### src/rtl/ram16k_arbiter.sv
// ram16k_arbiter: two-port RAM16K arbiter, round-robin with MAX_BURST limit, fixed port-1 priority under RAM_ARB_FIXED_PRIO_EN
module ram16k_arbiter #(
  parameter int ADDR_W    = 14,
  parameter int DATA_W    = 16,
  parameter int MAX_BURST = 4
) (
  input  logic              clk,
  input  logic              reset,
  input  logic              p0_req,
  input  logic              p0_we,
  input  logic [ADDR_W-1:0] p0_addr,
  input  logic [DATA_W-1:0] p0_wdata,
  output logic              p0_ack,
  output logic              p0_rvalid,
  output logic [DATA_W-1:0] p0_rdata,
  input  logic              p1_req,
  input  logic              p1_we,
  input  logic [ADDR_W-1:0] p1_addr,
  input  logic [DATA_W-1:0] p1_wdata,
  output logic              p1_ack,
  output logic              p1_rvalid,
  output logic [DATA_W-1:0] p1_rdata,
  output logic [ADDR_W-1:0] ram_address,
  output logic [DATA_W-1:0] ram_in,
  output logic              ram_load,
  input  logic [DATA_W-1:0] ram_out
);
  logic gnt0, gnt1, load_q, rd_b, port_b, rv0_q, rv1_q;
`ifdef RAM_ARB_FIXED_PRIO_EN
  assign gnt1 = p1_req;
  assign gnt0 = p0_req & ~p1_req;
`else
  logic ptr, last, pick1;
  logic [3:0] burst;
  always_comb begin
    pick1 = (burst >= 4'(MAX_BURST)) ? ~last : ptr;
    gnt1  = p1_req & (~p0_req | pick1);
    gnt0  = p0_req & ~gnt1;
  end
  always_ff @(posedge clk) begin
    if (reset) begin
      ptr   <= 1'b0;
      last  <= 1'b0;
      burst <= '0;
    end else begin
      if (gnt0 | gnt1) begin
        ptr  <= gnt0;
        last <= gnt1;
      end
      burst <= (p0_req & p1_req) ? ((gnt1 == last) ? burst + 4'd1 : 4'd1) : 4'd0;
    end
  end
`endif
  assign p0_ack    = gnt0 & ~reset;
  assign p1_ack    = gnt1 & ~reset;
  assign ram_load  = load_q & ~reset;
  assign p0_rvalid = rv0_q & ~reset;
  assign p1_rvalid = rv1_q & ~reset;
  always_ff @(posedge clk) begin
    if (reset) begin
      ram_address <= '0;
      ram_in      <= '0;
      load_q      <= 1'b0;
      rd_b        <= 1'b0;
      port_b      <= 1'b0;
      rv0_q       <= 1'b0;
      rv1_q       <= 1'b0;
      p0_rdata    <= '0;
      p1_rdata    <= '0;
    end else begin
      load_q <= gnt0 ? p0_we : gnt1 & p1_we;
      rd_b   <= gnt0 ? ~p0_we : gnt1 & ~p1_we;
      if (gnt0 | gnt1) begin
        ram_address <= gnt1 ? p1_addr : p0_addr;
        ram_in      <= gnt1 ? p1_wdata : p0_wdata;
        port_b      <= gnt1;
      end
      rv0_q <= rd_b & ~port_b;
      rv1_q <= rd_b & port_b;
      if (rd_b & ~port_b) p0_rdata <= ram_out;
      if (rd_b & port_b) p1_rdata <= ram_out;
    end
  end
endmodule

### config.mk
export PLATFORM = asap7
export DESIGN_NAME = ram16k_arbiter
export DESIGN_NICKNAME = d
export VERILOG_FILES = /design/src/rtl/ram16k_arbiter.sv
export SDC_FILE = /design/constraint.sdc
export NUM_CORES = 1
export LEC_CHECK = 0
export ABC_AREA = 1
export BUFFER_PORTS_ARGS = -buffer_cell BUFx2_ASAP7_75t_R
export CAP_MARGIN = 20
export CORE_MARGIN = 1
export CORE_UTILIZATION = 40
export CORNER = TC
export CTS_CLUSTER_SIZE = 40
export DETAILED_ROUTE_END_ITERATION = 7
export GPL_TIMING_DRIVEN = 0
export PLACE_DENSITY = 0.72
export SYNTH_ARGS = -nofsm -noshare
export SYNTH_HDL_FRONTEND = slang
export SYNTH_SLANG_ARGS = --single-unit
### constraint.sdc
# times in ps, capacitances in fF
create_clock -name clk -period 779 [get_ports clk]
set_input_delay 155.8 -clock clk [delete_from_list [all_inputs] [get_ports clk]]
set_output_delay 155.8 -clock clk [all_outputs]
set_load 3 [all_outputs]
# [After elaboration in Yosys (flattened, before gate mapping)]
# Index checks and enable logic that the tools add are counted.
[word_totals] regBits=72 input_bits=82 elab_cells=45
[op_classes] n_addsub=1 n_lt_le_gt_ge=1 n_eq_ne=1 mux=6 bitwise=22 n_reduce_logical=2
[ops] operator="$mux W16" n=1
[ops] operator="$mux W14" n=1
[ops] operator="$and A1 B1 Y1" n=12
[ops] operator="$not A1 Y1" n=8
[ops] operator="$add A4 B1 Y4 const B" n=1
[ops] operator="$ge A4 B3 Y1 const B" n=1
[ops] operator="$mux W1" n=4
[ops] operator="$reduce_or A3 Y1" n=1
[ops] operator="$or A1 B1 Y1" n=2
[ops] operator="$reduce_or A2 Y1" n=1
[ops] operator="$eq A1 B1 Y1" n=1

# [Longest topological paths before layout]
# Gate-level depths: netlist (run 1).
[logic_depth] word_depth=7 mapped_depth=7

# [Least setup slack after synthesis (run 1)]
# No wires, ideal clock.
[synth_timing] path_kind="input -> output" start="input port p0_req" end="output port p0_ack" arrival_time_ps=313.7 required_time_ps=623.2 path_slack_ps=309.5 stages=5 n_path_buf=2 cell_sequence="BUFx3 OAI21x1 OAI21x1 BUFx6f AND3x4"
[synth_between] elab_chain_len=6
[synth_rtl] item="start: declaration" line_no="9" source="input logic p0_req,"
[synth_rtl] item="$not A1 Y1" line_no="37" source="gnt1 = p1_req & (~p0_req | pick1);"
[synth_rtl] item="$or A1 B1 Y1" line_no="37"
[synth_rtl] item="$and A1 B1 Y1" line_no="37"
[synth_rtl] item="$not A1 Y1" line_no="38" source="gnt0 = p0_req & ~gnt1;"
[synth_rtl] item="$and A1 B1 Y1 *" line_no="38"
[synth_rtl] item="$and A1 B1 Y1 *" line_no="54" source="assign p0_ack = gnt0 & ~reset;"
[synth_rtl] item="end: declaration" line_no="13" source="output logic p0_ack,"
# Every way passes the cells marked *; elsewhere a longest branch is shown, timed or not.

# [Final worst setup path (run 1)]
# Ends and elaborated chain as after synthesis.

==> impl_metrics.csv, run 1 <==
group,metric,value,unit
synth,syn-num-nets,476,
grt,overflow,0,
setup_path,cp_slowest_stage_delay,56,ps
sta,timing.hold.ws,65.9,ps
synth,synth-seq-cells,72,
placed_design,placed_cell_area,62.8,sq um
die,die_width,13.2,um
sta,slew_viol_final,0,
synth,synth_top_area_share,42.2,%
setup_path,timing_worst_setup_path_type,"in -> out",
setup_path,crit_fanout,10,
sta,tns,0,ps
sta,relSlewSlack,64.8,%
setup_path,cp-start-kind,"input port",
placed_design,hpwl,897,um
layout,synthToLayoutAreaGrowth,29.7,%
routing,drc,0,
hold_path,holdPathStages,2,
setup_path,required,623,ps
status,status,"completed",
setup_path,reg2reg_slack,518,ps
setup_path,cp_data_arrival_time,351,ps
synth,ys_seq_area_share,42.2,%
die,pin_count,149,
placed_design,place.gp.congestion,0.535,
power_and_ir_drop,power,0.000257,W
synth,synth_warnings,1,
layout,postLayoutCoreUtil,52.4,%
die,start_util,40.4,%
layout,nFillCells,650,
die,die_area,173,sq um
clocking,insertion_delay,62,ps
layout,multi_input_area,23.3,sq um
sta,hold_viol,0,
layout,design_area,64.5,sq um
sta,fin_crit_sh,65.1,%
sta,rsz0062_at_grt,"no",
setup_path,timing.rr.start,"burst[2]$_SDFF_PP0_",
synth,synth_top_flop_cell,"DFFHQNx1",
routing,dr.pass1.iters,3,
synth,synth.most_common_cell,"DFFHQNx1",
power_and_ir_drop,ir_worst_vdd,0.00193,V
synth,synth_common_cells,"72 x DFFHQNx1, 69 x INVx1, 65 x AOI21x1",
flow_run,drv_cap,0,
synth,async_flop_share,0,%
synth,syn_inst,394,
clocking,clock-root-buffer,"BUFx4",
layout,nets,633,
setup_path,worst_path_most_repeated_cell,"OAI21x1",
grt,grt_pass1_vias,3984,
die,die_h,13.2,um
synth,syn-cell-area,49.7,sq um
clocking,cts_setup_buffers,0,
die,coreArea,123,sq um
layout,ff_latch_area,21.0,sq um
routing,antenna_left,0,
clocking,cts.htree.levels,3,
sta,tightest_slew,113,ps
clocking,cts_buffers,9,
power_and_ir_drop,p_per_area,3980,nW/um^2
hold_path,hold_start,"ram_address[11]$_SDFFE_PP0P_",
grt,grt_max_degree,12,
layout,antenna_cells,0,
clocking,ctsHoldBuffers,0,
grt,grt_pass1_wl,1850,um
synth,synth_largest_area_cell,"DFFHQNx1",
setup_path,cpMaxStageDelayCell,"OAI21x1",
routing,viasPerCell,6.20,
clocking,clk_pin_slew,22,ps
placed_design,portBuffers,146,
sta,skew,3.58,ps
hold_path,hold_class,"reg -> reg",
setup_path,crit_path_end_kind,"primary output",
setup_path,crit_buf_inv,3,
synth,synth_cell_type_count,24,
sta,period_needed,507,ps
clocking,clk_path_buf_depth,2,
clocking,cts_tree,"done",
die,rows,41,
routing,routed_wirelength,1130,um
routing,wl_per_cell,1.78,um
power_and_ir_drop,p_leak,54.8,nW
setup_path,path_delay_family,"buffers and inverters",
hold_path,worstHoldEndpoint,"ram_address[11]$_SDFFE_PP0P_",
sta,fmax,1970,MHz
grt,grt_usage,8.16,%
synth,netlist_top_cells_area,"DFFHQNx1 42%, AOI21x1 15%, AO21x1 8.3%",
setup_path,path_cells,"BUFx3 > OAI21x1 > OAI21x1 > BUFx6f > AND3x4 > BUFx2",
synth,synth.avg_cell_area,0.126,sq um
layout,drive_above_1_share,42.3,%
clocking,cts_sinks,72,
setup_path,r2r-end,"ram_in[5]$_SDFFE_PP0P_",
clocking,ctsResizeCount,0,
setup_path,worst_r2r_path_depth,6,
routing,drtIter0Drc,45,
routing,vias,3952,
sta,setup_violations,0,
## state kept, by name, summed over array words and instances (netlist names)
| signal | cells |
|---|---|
| p0_rdata | 16 |
| p1_rdata | 16 |
| ram_in | 16 |
| ram_address | 14 |
| burst | 4 |
| load_q | 1 |
| port_b | 1 |
| ptr | 1 |
| rd_b | 1 |
| rv0_q | 1 |
| rv1_q | 1 |
## report_power, final
group | internal, W | switching [W]
clock network | 0.0000390 | 0.0000376
registers | 0.000117 | 0.00000392
logic | 0.0000260 | 0.0000330
total | 0.000182 | 0.0000745
## worst register-to-register path: cells and delay by family, from the launching register on
kind,cells,stage delay [ps]
buffers and inverters,1,46
AO/OA/AOI/OAI,2,66
flip-flops,1,75
AND/OR/NAND/NOR,3,61
## cell families (layout without fill, tap and decap cells)
family          count (synthesis)  in the layout  synth area share [%]
compound gates                149            149                  32.2
buf+inv                        98            259                  10.9
flops                          72             72                  42.2
simple gates                   71             71                  13.6
xor+xnor                        3              3                 0.967
other cells                     1              1                0.0880
## worst max-delay path by stage
stage	cells past startpoint	startpoint	endpoint	slack [ps]
final	6	p0_req	p0_ack	272
after global routing	6	p0_req	p0_ack	265
after floorplan	5	p0_req	p0_ack	309
after CTS	6	p0_req	p0_ack	272
after global placement	6	p0_req	p0_ack	273
after detailed placement	6	p0_req	p0_ack	272
## stage by stage
stage	worst slack, ps	std cells
after floorplan	309	394
after global placement	273	622
after detailed placement	272	622
after CTS	272	637
after global routing	265	637
final	272	637
## metal layers
metal | GRT usage, % | vias up | routed length, um
M6 | 0 | 0 | 0
M1 | - | 1585 | -
M5 | 3.70 | 0 | 60
M7 | 0 | - | 0
M2 | 18.2 | 1989 | 451
M3 | 13.7 | 302 | 473
M4 | 5.02 | 76 | 147
## area by class of cell
cell class | instances | share of cell area (%)
inverters | 70 | 4.77
well taps | 82 | 3.71
flip-flops and latches | 72 | 32.5
clock buffers | 14 | 2.60
repair buffers | 146 | 16.5
tie cells | 1 | 0.0678
multi-input cells | 223 | 36.0
clock inverters | 1 | 0.113
plain buffers | 28 | 3.66
## placed cells by master (no fill, tap or decap)
cell and count:
BUFx2 168, DFFHQNx1 72, INVx1 69, AOI21x1 65, AO21x1 47, NAND2x1 46
OA211x2 32, NOR2x1 12, BUFx4 9, NAND2x2 5, BUFx6f 4, OAI21x1 3
AND3x1 3, BUFx4f 3, BUFx3 2, XOR2x2 2, BUFx10 2, AND2x2 1
AND3x4 1, NOR2x2 1, NAND3x1 1, XNOR2x2 1, INVx2 1, AOI22x1 1
OR2x2 1, OA21x2 1, TIELOx1 1, INVx3 1
(Power assumes the default switching activity.)
==> run 2: changes to the inputs <==
--- a/config.mk
+++ b/config.mk
@@ -5,7 +5,7 @@
 export SDC_FILE = /design/constraint.sdc
 export NUM_CORES = 1
 export LEC_CHECK = 0
-export ABC_AREA = 1
+export ABC_AREA = 0
 export BUFFER_PORTS_ARGS = -buffer_cell BUFx2_ASAP7_75t_R
 export CAP_MARGIN = 20
 export CORE_MARGIN = 1
==> constraint.sdc (replaced) <==
# times in ps, capacitances in fF
create_clock -name clk -period 531 [get_ports clk]
set_input_delay 106.2 -clock clk [delete_from_list [all_inputs] [get_ports clk]]
set_output_delay 106.2 -clock clk [all_outputs]
set_load 3 [all_outputs]
==> impl_metrics.csv, run 2 <==
group,metric,value,unit
status,status,"completed",
power_and_ir_drop,power.switching,0.000104,W
sta,period_needed,419,ps
clocking,clk_path_buf_depth,2,
layout,final_cell_mix,"170 x BUFx2, 72 x DFFHQNx1, 66 x INVx1, 62 x OA211x2, 35 x OR3x1",
setup_path,reg2reg_slack,288,ps
routing,viasPerCell,6.30,
placed_design,portBuffers,145,
power_and_ir_drop,power,0.000390,W
clocking,cts_setup_buffers,0,
routing,dr.pass1.iters,4,
sta,fmax,2390,MHz
sta,worst_slack,112,ps
setup_path,cp-start-kind,"register",
synth,synth.most_common_cell,"DFFHQNx1",
sta,relSlewSlack,78.6,%
synth,synth_warnings,1,
synth,synth.avg_cell_area,0.125,sq um
routing,wl_per_cell,1.84,um
grt,grt_usage,8.47,%
setup_path,timing_worst_setup_path_type,"reg -> out",
setup_path,worst_r2r_path_depth,6,
power_and_ir_drop,share_seq_of_total_power,46.1,%
clocking,cts_tree,"done",
die,die_area,173,sq um
routing,vias,4045,
synth,synth_cell_type_count,24,
clocking,clk_pin_slew,23,ps
synth,synth_top_flop_cell,"DFFHQNx1",
synth,netlist_top_cells_area,"DFFHQNx1 42%, OA211x2 15%, AOI21x1 8.0%",
synth,syn-cell-area,49.8,sq um
power_and_ir_drop,p_clk_share,31.8,%
die,pin_count,149,
layout,nFillCells,658,
clocking,clock-root-buffer,"BUFx4",
grt,grt_pass1_wl,1900,um
hold_path,holdPathStages,3,
setup_path,required,425,ps
synth,syn-num-nets,481,
power_and_ir_drop,internal-power,0.000286,W
setup_path,timing.rr.start,"burst[2]$_SDFF_PP0_",
sta,tightest_slew,68.6,ps
layout,drive_above_1_share,53.2,%
sta,tns,0,ps
synth,synth_top_area_share,42.2,%
routing,routed_wirelength,1180,um
grt,grt_max_degree,12,
routing,drtIter0Drc,100,
flow_run,drv_cap,0,
sta,rsz0062_at_grt,"no",
die,coreArea,123,sq um
setup_path,crit_fanout,10,
hold_path,worstHoldEndpoint,"rd_b$_SDFF_PP0_",
clocking,insertion_delay,63,ps
hold_path,hold_class,"in -> reg",
layout,nets,637,
layout,synthToLayoutAreaGrowth,30.0,%
power_and_ir_drop,swShare,26.7,%
clocking,ctsHoldBuffers,0,
grt,grt_pass1_vias,4094,
synth,syn_inst,399,
sta,setup_violations,0,
synth,synth_common_cells,"72 x DFFHQNx1, 66 x INVx1, 62 x OA211x2",
placed_design,place.gp.congestion,0.535,
setup_path,cp_data_arrival_time,313,ps
sta,slew_viol_final,0,
synth,synth_largest_area_cell,"DFFHQNx1",
layout,final_common_cell,"BUFx2",
clocking,cts_sinks,72,
routing,drc,0,
power_and_ir_drop,ir_worst_vdd,0.00305,V
sta,skew,3.87,ps
die,die_width,13.2,um
power_and_ir_drop,p_leak,57.0,nW
grt,overflow,0,
layout,ff_latch_area,21.0,sq um
placed_design,dp_slack,144,ps
clocking,cts.htree.levels,3,
layout,antenna_cells,0,
sta,fin_crit_sh,78.9,%
setup_path,r2r-end,"ram_address[0]$_SDFFE_PP0P_",
die,die_h,13.2,um
synth,ys_seq_area_share,42.2,%
routing,antenna_left,0,
die,start_util,40.4,%
die,rows,41,
clocking,cts_buffers,9,
clocking,ctsResizeCount,0,
layout,top_regs,"p0_rdata (16), p1_rdata (16), ram_in (16)",
setup_path,crit_path_end_kind,"primary output",
layout,multi_input_area,22.9,sq um
power_and_ir_drop,p_per_area,6020,nW/um^2
hold_path,hold_start,"p1_we",
sta,hold_viol,0,
placed_design,hpwl,941,um
synth,async_flop_share,0,%
synth,synth-seq-cells,72,
power_and_ir_drop,combPwrFrac,22.1,%
==> run 2: changes by cell type after synthesis, moves of 2 or more <==
cell and delta:
OA22x2 +2, OA211x2 +30, NAND2x2 -5, AND4x1 +2, AO21x1 -30, INVx1 -3
NOR2x1 -4, BUFx3 +5, NAND2x1 -26, OR3x1 +35, AOI21x1 -31, OR2x2 +31
==> run 2: how the worst max path moves through the flow <==
stage               endpoint  slack (ps)                start  cells after the start
floorplan             p1_ack         180               p0_req                      5
global placement      p1_ack         145               p0_req                      6
detailed placement    p1_ack         144               p0_req                      6
CTS                   p1_ack         110  burst[2]$_SDFF_PP0_                      7
global route          p1_ack          99  burst[2]$_SDFF_PP0_                      7
finish                p1_ack         112  burst[2]$_SDFF_PP0_                      7
==> run 2: kinds of logic (layout without fill, tap and decap cells) <==
logic type / count (synthesis) / count (layout) / synth area share (%)
AO/OA/AOI/OAI: 119 / 119 / 26.9
XOR/XNOR: 1 / 1 / 0.322
buffers and inverters: 101 / 262 / 11.7
flip-flops: 72 / 72 / 42.2
other: 1 / 1 / 0.0878
AND/OR/NAND/NOR: 105 / 105 / 18.8
==> run 2: through the flow <==
| step | hold slack [ps] | util, % | instances | cell area (sq um) |
|---|---|---|---|---|
| detailed placement | 72.6 | 51.0 | 626 | 62.8 |
| floorplan | 69.2 | - | 399 | 49.8 |
| finish | 70.5 | 52.6 | 642 | 64.7 |
| CTS | 68.9 | 52.6 | 642 | 64.7 |
| global placement | 71.0 | 51.0 | 626 | 62.8 |
| global route | 67.7 | 52.6 | 642 | 64.7 |
==> run 2: final cells by class <==
class | instances | area share [%]
Tie cell | 1 | 0.0676
Inverter | 67 | 4.55
Clock buffer | 16 | 3.08
Sequential cell | 72 | 32.4
Buffer | 34 | 4.44
Timing Repair Buffer | 145 | 16.3
Multi-Input combinational cell | 225 | 35.4
Tap cell | 82 | 3.69
==> run 2: critical path: stages, from the launching register on <==
cell	delay (ps)
DFFHQNx1	56
BUFx6f	22
AND3x2	32
OA21x2	39
NOR2x2	20
BUFx3	30
AND2x2	24
BUFx2	23
==> run 2: metal layers <==
layer  GRT usage [%]  vias up  wire, um
M1                 -     1637         -
M2              17.5     2030       439
M3              15.9      273       534
M4              3.25      105       109
M5              5.20        0        98
M6                 0        0         0
M7                 0        -         0
==> run 2: power by group through the flow <==
| stage | clock network [W] | logic, W | registers [W] |
|---|---|---|---|
| 3_3_place_gp | 0 | 0.0000860 | 0.000186 |
| 2_1_floorplan | 0 | 0.0000595 | 0.000185 |
| 5_1_grt | 0.000131 | 0.0000904 | 0.000180 |
| 6_report | 0.000124 | 0.0000862 | 0.000179 |
| 4_1_cts | 0.000125 | 0.0000868 | 0.000180 |
| 3_5_place_dp | 0 | 0.0000866 | 0.000186 |
